**src/rtl/hazard_scoreboard.sv**
```systemverilog
// Purpose : data-hazard scoreboard for the in-order pipeline; tracks in-flight destinations EX..WB
// Latency : stall/forward decision is combinational in the ID cycle; tracking state moves on the next edge
// Backpres: stall holds PC and if_id and puts one bubble into EX per stalled cycle; flush overrides stall
//
// Build option: HAZARD_FWD_EN
//   defined   -> forwarding from any tracked stage; stall only on a load-use hit in EX
//   undefined -> no forwarding; stall while any used source matches any tracked writer
//
// Ports:
//   clk, rst_n            pipeline clock (rising edge), asynchronous active-low reset
//   id_valid              ID stage holds a real instruction
//   id_src_a/b, id_use_a/b  source register addresses and whether each is read
//   id_dst, id_wr_en      destination register and whether it is written
//   id_is_load            instruction is a load (result ready only after MEM)
//   flush                 squash ID and every tracked stage
//   stall                 hold PC/if_id, bubble into id_ex
//   fwd_sel_a/b           0 = regfile, k = forward from tracked stage k-1
//   stall_cnt             saturating count of stalled cycles since reset

module hazard_scoreboard #(
    parameter  int REG_AW     = 5,
    parameter  int PIPE_DEPTH = 3,
    parameter  int CNT_W      = 16,
    localparam int SEL_W      = $clog2(PIPE_DEPTH + 1)
) (
    input  logic              clk,
    input  logic              rst_n,
    input  logic              id_valid,
    input  logic [REG_AW-1:0] id_src_a,
    input  logic [REG_AW-1:0] id_src_b,
    input  logic              id_use_a,
    input  logic              id_use_b,
    input  logic [REG_AW-1:0] id_dst,
    input  logic              id_wr_en,
    input  logic              id_is_load,
    input  logic              flush,
    output logic              stall,
    output logic [SEL_W-1:0]  fwd_sel_a,
    output logic [SEL_W-1:0]  fwd_sel_b,
    output logic [CNT_W-1:0]  stall_cnt
);

    // One tracked instruction per stage after ID.
    typedef struct packed {
        logic              vld;
        logic [REG_AW-1:0] dst;
        logic              wr;
        logic              ld;
    } entry_t;

    entry_t                pipeEnt [PIPE_DEPTH];
    logic [CNT_W-1:0]      stallCnt;
    logic [PIPE_DEPTH-1:0] hitA;
    logic [PIPE_DEPTH-1:0] hitB;
    logic                  activeId;

    // A flushed or empty ID slot never stalls and never forwards.
    assign activeId = id_valid & ~flush;

    // Per-stage operand matches. r0 is hardwired zero, so it never matches.
    always_comb begin
        hitA = '0;
        hitB = '0;
        for (int k = 0; k < PIPE_DEPTH; k++) begin
            hitA[k] = id_use_a && (id_src_a != '0) && pipeEnt[k].vld && pipeEnt[k].wr
                      && (pipeEnt[k].dst == id_src_a);
            hitB[k] = id_use_b && (id_src_b != '0) && pipeEnt[k].vld && pipeEnt[k].wr
                      && (pipeEnt[k].dst == id_src_b);
        end
    end

`ifdef HAZARD_FWD_EN
    logic loadUse;

    // Select of the youngest matching stage; scanning oldest to youngest lets the
    // lowest k win when several in-flight writers target the same register.
    function automatic logic [SEL_W-1:0] youngestSel(input logic [PIPE_DEPTH-1:0] hits);
        logic [SEL_W-1:0] sel;
        sel = '0;
        for (int k = PIPE_DEPTH - 1; k >= 0; k--) begin
            if (hits[k]) begin
                sel = SEL_W'(k + 1);
            end
        end
        return sel;
    endfunction

    // A load in EX has no data yet; anything older than EX can be forwarded,
    // including a load that has reached MEM or beyond.
    assign loadUse   = (hitA[0] | hitB[0]) & pipeEnt[0].ld;
    assign stall     = activeId & loadUse;
    assign fwd_sel_a = (activeId & ~loadUse) ? youngestSel(hitA) : '0;
    assign fwd_sel_b = (activeId & ~loadUse) ? youngestSel(hitB) : '0;
`else
    logic unusedLd;

    // Without forwarding every producer must retire before the consumer issues,
    // so a back-to-back dependency waits PIPE_DEPTH cycles.
    assign stall     = activeId & ((|hitA) | (|hitB));
    assign fwd_sel_a = '0;
    assign fwd_sel_b = '0;

    // The load flag is still tracked so both builds share one entry layout;
    // only the forwarding build consumes it.
    always_comb begin
        unusedLd = 1'b0;
        for (int k = 0; k < PIPE_DEPTH; k++) begin
            unusedLd = unusedLd ^ pipeEnt[k].ld;
        end
    end
`endif

    // Tracking shift register and stall counter. A stalled ID enters EX as a
    // bubble (vld=0), giving exactly one bubble per stalled cycle.
    always_ff @(posedge clk or negedge rst_n) begin
        if (!rst_n) begin
            for (int k = 0; k < PIPE_DEPTH; k++) begin
                pipeEnt[k] <= '0;
            end
            stallCnt <= '0;
        end else begin
            if (flush) begin
                for (int k = 0; k < PIPE_DEPTH; k++) begin
                    pipeEnt[k] <= '0;
                end
            end else begin
                pipeEnt[0] <= '{vld: id_valid & ~stall, dst: id_dst, wr: id_wr_en, ld: id_is_load};
                for (int k = 1; k < PIPE_DEPTH; k++) begin
                    pipeEnt[k] <= pipeEnt[k-1];
                end
            end
            // stall is already forced low under flush, so a flushed cycle never counts.
            if (stall && (stallCnt != '1)) begin
                stallCnt <= stallCnt + CNT_W'(1);
            end
        end
    end

    assign stall_cnt = stallCnt;

endmodule
```
**config.mk**
```make
export PLATFORM = asap7
export DESIGN_NAME = hazard_scoreboard
export DESIGN_NICKNAME = d
export VERILOG_FILES = /design/src/rtl/hazard_scoreboard.sv
export SDC_FILE = /design/constraint.sdc
export NUM_CORES = 1
export LEC_CHECK = 0
export ABC_AREA = 1
export BUFFER_PORTS_ARGS = -buffer_cell BUFx2_ASAP7_75t_R
export CORE_MARGIN = 2
export CORE_UTILIZATION = 55
export CORNER = WC
export DETAILED_ROUTE_END_ITERATION = 8
export PLACE_DENSITY = 0.87
export SETUP_SLACK_MARGIN = 15.0
export SKIP_CTS_REPAIR_TIMING = 1
export SLEW_MARGIN = 40
export SYNTH_ARGS = -nofsm -noshare
export SYNTH_HDL_FRONTEND = slang
export SYNTH_SLANG_ARGS = --single-unit
```
**constraint.sdc**
```tcl
# times in ps, capacitances in fF
create_clock -name clk -period 617 [get_ports clk]
set_input_delay 123.4 -clock clk [delete_from_list [all_inputs] [get_ports clk]]
set_output_delay 123.4 -clock clk [all_outputs]
set_load 5 [all_outputs]
```
# Word level (Yosys, flattened, before mapping)
# Cells that the tools add are included.
# totals
reg_bits,39
word_cells,52
# op_classes
reduce_logical,25
bitwise,6
eq_ne,7
n_addsub,1
n_mux,1
# op_table
op,count
$eq 5x5->1,6
$mux 24,1
$logic_and 1x1->1,21
$add 16x1->16 const B,1
$ne 16x16->1 const B,1
$reduce_bool 5->1,2
$reduce_or 3->1,2
$and 1x1->1,3
$not 1->1,2
$or 1x1->1,1

# Logic depth before layout (Yosys ltp)
# Gate-level depths: netlist of the first run.
# logic_depth
word_depth,11
mapped_depth,12

# Worst setup path after synthesis of the first run
# No wires, ideal clock.
# synth_path
kind,input to output
startpoint,input port id_src_a[0]
endpoint,output port stall
n_path_buf,3
stages,9
setup_slack_ps,107.8
arrival_ps,385.8
path_cell_list,BUFx3 > XNOR2x2 > NOR2x1 > NAND3x1 > NAND2x1 > OAI21x1 > AOI21x1 > BUFx6f > BUFx12f
# synth_between
elab_chain_len,8
word_cells_on_any_way,17
# synth_rtl
item,line_no,text
from (decl),29,"input logic [REG_AW-1:0] id_src_a,"
$reduce_bool 5->1,65,hitA[k] = id_use_a && (id_src_a != '0) && pipeEnt[k].vld && pipeEnt[k].wr
$logic_and 1x1->1 (3 in series),65,
$logic_and 1x1->1,66,&& (pipeEnt[k].dst == id_src_a);
$reduce_or 3->1 (*),99,assign stall = activeId & ((|hitA) | (|hitB));
$or 1x1->1 (*),99,
$and 1x1->1 (*),99,
to (decl),37,"output logic stall,"
# Mark *: on every way between the ends. The rest lies on a longest branch, timed or not.

# Final worst setup path of the first run
# layout_path
startpoint,register pipeEnt[11] (netlist name)
endpoint,output port stall
# layout_between
elab_chain_len,5
word_cells_on_any_way,8
# layout_rtl
item,line_no,text
from (decl),51,entry_t pipeEnt [PIPE_DEPTH];
"from (signal, indexed assignment)",129,pipeEnt[k] <= pipeEnt[k-1];
"$eq 5x5->1, on equally long branches","66, 68",
"$logic_and 1x1->1, on equally long branches","66, 68",
$reduce_or 3->1,99,
$or 1x1->1 (*),99,
$and 1x1->1 (*),99,
# Marks and branches as above.

==> summary.md, run 1 <==
| Metric | Value |
|---|---|
| Leak Pwr | 0.463 uW |
| Min Hold Slack | ~57 ps |
| Cell Pwr Density | ~1800 mW/mm^2 |
| Synth cell types | 34 |
| Total grt overflow | 0 |
| Slew Limit Fails | 0 |
| Synth area leaders | DFFASRHQNx1 33%, NOR2x1 9.4%, XOR2x2 8.6% |
| Clock Latency Late Sink | roughly 80 ps |
| Area growth, synth to finish | 11.8% |
| CP max stage cell | DFFASRHQNx1 |
| Top FF cell, synth | DFFASRHQNx1 |
| Comb power frac | 23.7% |
| Drt total wl | slightly below 700 um |
| Mean post-synth cell area | around 0.14 sq um |
| Via Count | between 2000 and 3000 |
| Die Wd | roughly 13 um |
| Max Root-Sink Buffers | 2 |
| Final Total Pwr | between 80 and 90 uW |
| Final period util | between 90 and 100% |
| Setup crit start kind | register |
| Endpoints failing hold | 0 |
| Die H | approximately 13 um |
| Worst-path clk slew | approximately 55 ps |
| Max frequency | about 1.7 GHz |
| M3 wire len | approximately 350 um |
| Status | finished, final reports clean |
| Fin nets | 388 |
| Worst Path Arrival | around 450 ps |
| Register area share after synthesis | between 30% and 40% |
| Yosys top cell area share | roughly a third |
| Remaining DRCs | 0 |
| #FFs+latches synth | 37 |
| Fillers | 394 |
| Total Routing Usage GR | 5.46% |
| M2 wire length | around 240 um |
| Row count | 32 |
| Setup TNS | 0 ps |
| Final setup viols | 0 |
| Dpl hpwl | 572 um |
| Crit path kind | register to output pin |
| Antenna diode count | 0 |
| Crit path setup slack, layout | 43.6 ps |
| Post-route ant nets | 0 |
| Synth Instances | around 300 |
| GPL Wtd Cong | 0.561 |
| Most frequent CP cell | NAND2x1 |
| Minimum clock period | roughly 570 ps |
| Die footprint | between 150 and 200 sq um |
| WP buf/inv | 1 |
| Critical path endpoint category | output pin |
| Starting DRT DRC Count | 47 |
| Routed vias/inst | ~5.9 |
| RSZ-0062 raised after global routing | false |
| Vias in the first global route | about 2400 |
| Count leader, synth | NOR2x1 |
| Max-cap violations | 0 |
| IO Port Bufs | 38 |
| Yosys top cell by area | DFFASRHQNx1 |
| Flop2flop setup slack | roughly 100 ps |
| # H-tree levels | 2 |
| Asr flop ratio synth | between 90% and 100% |
| Wire per inst | 1.61 um |
| Switching Share | a little over a third |
| Max FO, Critical Path | 7 |
| Pre-CTS setup slack | 83.4 ps |
| Post-synthesis cell area | 42.9 sq um |
| Peak VDD IR | slightly above 0.7 mV |
| Worst min-delay path category | primary input to asynchronous set/reset pin |
| Starting Density | roughly 57% |
| Data required, critical path | between 400 and 500 ps |
| Share of layout cells above drive strength 1 | approximately 34% |
| Clock Power Share | ~35% |
| Clock sinks | 37 |
| Sequential power share | between 40% and 50% |
| Slew Limit Headroom | 48.1% |
| CTS tree | done |
| Drt pass-1 iters | 4 |
| Delay-heaviest family, CP | flip-flops |
| TritonCTS Buffers | 5 |
| CTS root buf | BUFx2 |
| First-pass GRT wire length | between 1000 and 1500 um |
| CP Cell Sequence | NAND2x1 > NAND2x1 > NOR2x1 > NAND3x1 > NAND2x1 > OAI21x1 > AOI21x1 > BUFx2 |
| Syn. warnings | 1 |
| Layout Skew | ~9 ps |
| Commonest cells in the synthesized netlist | 46 x NOR2x1, 37 x DFFASRHQNx1, 28 x NAND2x1 |
| Cell internal pwr | between 50 and 60 uW |
| Switching power | about 32 uW |
| Routed wl M4 | between 70 and 80 um |
| Final Util | between 60% and 70% |
| Slew @ Worst Pin | approximately 170 ps |
| I/O Pins | 44 |
| Max incr delay on CP | between 100 and 150 ps |
| Core area | around 76 sq um |
| Largest net degree at the start of global routing | 38 |
## routing by layer
metal  part of all wire [%]  GRT usage [%]  up-vias
M6                        0              0        0
M7                        0              0        -
M1                        -              -     1002
M2                       34           11.3     1370
M3                       50           11.0      128
M4                       10           2.20       36
M5                      5.6           2.10        0
## state kept, by name (all words and copies together) (netlist names)
signal and count:
stall_cnt 16, pipeEnt 21
## layout by cell type, fill, tap and decap left out, drive strengths merged
cell type / netlist / layout
AND2: 15 / 15
AND3: 5 / 5
AND4: 2 / 2
AO21: 3 / 3
AOI21: 5 / 5
AOI22: 1 / 1
BUF: 19 / 48
DFFASRHQN: 37 / 37
INV: 31 / 32
NAND2: 37 / 37
NAND3: 24 / 24
NOR2: 47 / 47
NOR3: 7 / 7
OA21: 1 / 1
OAI21: 19 / 19
OAI22: 1 / 1
OR2: 2 / 2
OR3: 1 / 1
TIEHI: 1 / 37
TIELO: 1 / 4
XNOR2: 15 / 15
XOR2: 23 / 23
## per-stage QoR
step           area, sq um  instances
5_1_grt               48.0        430
3_5_place_dp          47.3        422
4_1_cts               48.0        430
6_report              48.0        430
3_3_place_gp          47.3        422
2_1_floorplan         44.6        336
## power by group through the flow
| stage | Combinational, uW | Clock (uW) | Sequential [uW] |
|---|---|---|---|
| after CTS | 21.0 | 30.9 | 37.1 |
| after global routing | 22.2 | 32.8 | 37.3 |
| final | 21.0 | 30.6 | 37.1 |
| after floorplan | 18.4 | 0 | 37.8 |
| after detailed placement | 21.0 | 0 | 38.2 |
| after global placement | 20.7 | 0 | 38.2 |
## path summary, 6_finish.rpt
kind	startpoint	endpoint	depth (start not counted)
min reg2reg	pipeEnt[17]	pipeEnt[9]	1
min in group clk	id_dst[3]	pipeEnt[21]	2
max reg2reg	stall_cnt[0]	stall_cnt[11]	8
max	pipeEnt[11]	stall	8
min	rst_n	pipeEnt[4]	1
max in group asynchronous	rst_n	pipeEnt[17]	1
## final cells by class
| class | instances | area (sq um) | share of cell area (%) |
|---|---|---|---|
| repair buffers | 41 | 3.02 | 6.29 |
| tie cells | 41 | 1.79 | 3.74 |
| well taps | 64 | 1.87 | 3.89 |
| multi-input cells | 208 | 25.1 | 52.3 |
| flip-flops and latches | 37 | 14.0 | 29.2 |
| clock buffers | 7 | 0.612 | 1.28 |
| inverters | 31 | 1.49 | 3.10 |
| clock inverters | 1 | 0.0729 | 0.152 |
## worst reg2reg max path: stages, from the launching register on
cell	delay, ps
DFFASRHQNx1	130
NOR2x2	48
NAND3x2	45
NOR3x2	38
AND3x2	45
NAND3x2	65
BUFx2	74
NAND3x1	29
NAND2x2	21
## cells by family after synthesis
logic type / share of synthesized area, %
XOR/XNOR: 14.2
AO/OA/AOI/OAI: 8.05
AND/OR/NAND/NOR: 36.2
other: 0.204
flip-flops: 32.7
buffers and inverters: 8.63
(Power assumes the default switching activity.)
==> inputs of run 2 (changes only) <==
--- a/config.mk
+++ b/config.mk
@@ -12,4 +12,5 @@
 export CORNER = WC
 export DETAILED_ROUTE_END_ITERATION = 8
+export GPL_ROUTABILITY_DRIVEN = 0
 export PLACE_DENSITY = 0.87
 export SETUP_SLACK_MARGIN = 15.0
==> constraint.sdc (replaced) <==
# times in ps, capacitances in fF
create_clock -name clk -period 617 [get_ports clk]
set_input_delay 0 -clock clk [delete_from_list [all_inputs] [get_ports clk]]
set_output_delay 0 -clock clk [all_outputs]
set_load 5 [all_outputs]
==> run 2 against run 1 <==
  * Via count rose by 5.4%
  * Clock power fell by 1%
  * Global-route usage barely moved
  * Utilization rose by 2.9 points
  * Setup slack improved by 39 ps
  * Cell area rose by 4.6%
  * Critical path depth rose by 1
  * Routed wire length rose by 5.1%
  * Sequential share of layout area fell by 1.3 points
  * Total power rose by 2.5%
  * Critical path type unchanged
  * Critical endpoint unchanged
  * Highest routed layer unchanged
==> summary.md, run 2 (synthesized netlist as in run 1, its figures left out) <==
| Metric | Value |
|---|---|
| Critical path endpoint category | output pin |
| Max incr delay on CP | roughly 150 ps |
| Share of layout cells above drive strength 1 | ~39% |
| Final setup viols | 0 |
| Slew @ Worst Pin | ~130 ps |
| Die H | approximately 13 um |
| Starting Density | between 50% and 60% |
| IO Port Bufs | 38 |
| Final Util | between 60 and 70% |
| M3 wire len | 385 um |
| Delay-heaviest family, CP | flip-flops |
| Min Hold Slack | about 2.2 ps |
| CP Cell Sequence | NAND2x1 > NAND2x1 > NOR2x1 > NAND3x1 > NAND2x1 > OAI21x1 > AOI21x1 > BUFx3 > BUFx2 |
| Data required, critical path | 617 ps |
| Largest Register | pipeEnt |
| Commonest non-fill, non-tap cell in the layout | BUFx2 |
| Cell Pwr Density | between 1500 and 2000 mW/mm^2 |
| Slew Limit Fails | 0 |
| RSZ-0062 raised after global routing | false |
| Worst min-delay path category | primary input to register |
| Most frequent CP cell | NAND2x1 |
| Largest net degree at the start of global routing | 38 |
| Remaining DRCs | 0 |
| Max FO, Critical Path | 17 |
| Clock sinks | 37 |
| TritonCTS Buffers | 5 |
| Die footprint | about 160 sq um |
| CTS tree | done |
| Max-cap violations | 0 |
| Max FFs per register | 21 |
| Dpl hpwl | a little under 600 um |
| Final period util | between 80 and 90% |
| CTS root buf | BUFx2 |
| Peak VDD IR | 0.725 mV |
| Vias in the first global route | 2431 |
| Leak Pwr | just under 0.5 uW |
| CP max stage cell | DFFASRHQNx1 |
| Row count | 32 |
| Crit path setup slack, layout | 82.7 ps |
| Total Routing Usage GR | 5.44% |
| Via Count | around 2700 |
| Final Cell Area | ~50 sq um |
| M2 wire length | 245 um |
| Die Wd | 12.8 um |
| Total grt overflow | 0 |
| Crit path kind | register to output pin |
| Area growth, synth to finish | 17.0% |
| WP buf/inv | 2 |
| Clock Latency Late Sink | 79 ps |
| Worst Path Arrival | about 530 ps |
| Core area | between 70 and 80 sq um |
| Fin nets | about 420 |
| Setup TNS | 0 ps |
| Pre-CTS setup slack | 103 ps |
| Drt pass-1 iters | 3 |
| Starting DRT DRC Count | 39 |
| Fillers | 380 |
| Antenna diode count | 0 |
| Post-route ant nets | 0 |
| Worst-path clk slew | ~52 ps |
| Slew Limit Headroom | around three fifths |
| I/O Pins | 44 |
| Status | finished, final reports clean |
| # H-tree levels | 2 |
| First-pass GRT wire length | ~1200 um |
| Routed wl M4 | ~70 um |
| Minimum clock period | approximately 530 ps |
| Routed vias/inst | roughly 5.8 |
| Endpoints failing hold | 0 |
| Layout Skew | approximately 11 ps |
| Max frequency | roughly 1.9 GHz |
| Drt total wl | approximately 730 um |
| Wire per inst | roughly 1.6 um |
| Placed Area | around 47 sq um |
| Setup crit start kind | register |
| Most frequent cells in the layout | 73 x BUFx2, 46 x NOR2x1, 37 x DFFASRHQNx1, 37 x TIEHIx1, 28 x NAND2x1 |
| Max Root-Sink Buffers | 2 |
-- run 2: changes by cell type in the layout (fill, tap and decap cells not counted), sizes merged --
| cell | delta |
|---|---|
| BUF | +29 |
-- run 2: final timing paths --
check | startpoint | endpoint | slack (ps) | depth (start not counted)
min | flush | pipeEnt[14] | 2 | 3
min in group asynchronous | rst_n | pipeEnt[4] | 31 | 6
max reg2reg | stall_cnt[0] | stall_cnt[8] | 92 | 8
max | pipeEnt[11] | stall | 83 | 9
min reg2reg | pipeEnt[17] | pipeEnt[9] | 79 | 1
max in group asynchronous | rst_n | stall_cnt[8] | 542 | 6
-- run 2: where the power goes --
part	total, uW	internal, uW	switching [uW]	leakage [uW]
registers	37.1	35.0	2.01	0.0721
logic	23.7	11.2	12.1	0.415
clock network	30.2	12.4	17.8	0.0100
total	91.0	58.5	31.9	0.497
-- run 2: routing by layer --
layer / track usage (%) / up-vias / part of all wire (%)
M7: 0 / - / 0
M2: 11.2 / 1450 / 34
M5: 1.63 / 0 / 3.4
M6: 0 / 0 / 0
M3: 11.5 / 128 / 53
M1: - / 1061 / -
M4: 1.98 / 35 / 9.8
-- run 2: layout make-up --
class / instances / area (sq um) / area share (%)
timing repair buffer: 71 / 5.28 / 10.5
sequential: 37 / 14.0 / 27.9
tie: 41 / 1.79 / 3.57
clock inverter: 1 / 0.0729 / 0.145
inverter: 31 / 1.49 / 2.96
clock buffer: 6 / 0.569 / 1.13
multi-input combinational: 208 / 25.1 / 50.0
tap: 64 / 1.87 / 3.72
-- run 2: stage by stage --
stage / total power (uW) / cells
after floorplan: 56.1 / 336
after global placement: 58.8 / 422
after detailed placement: 59.3 / 422
after CTS: 88.8 / 429
after global routing: 94.7 / 459
final: 91.0 / 459
-- run 2: worst register-to-register path: stages, from the launching register on --
cell and delay [ps]:
DFFASRHQNx1 130, NOR2x2 47, NAND3x2 44, NOR3x2 38, AND3x2 45, NAND3x2 57
BUFx2 80, NAND3x1 29, NAND2x1 22
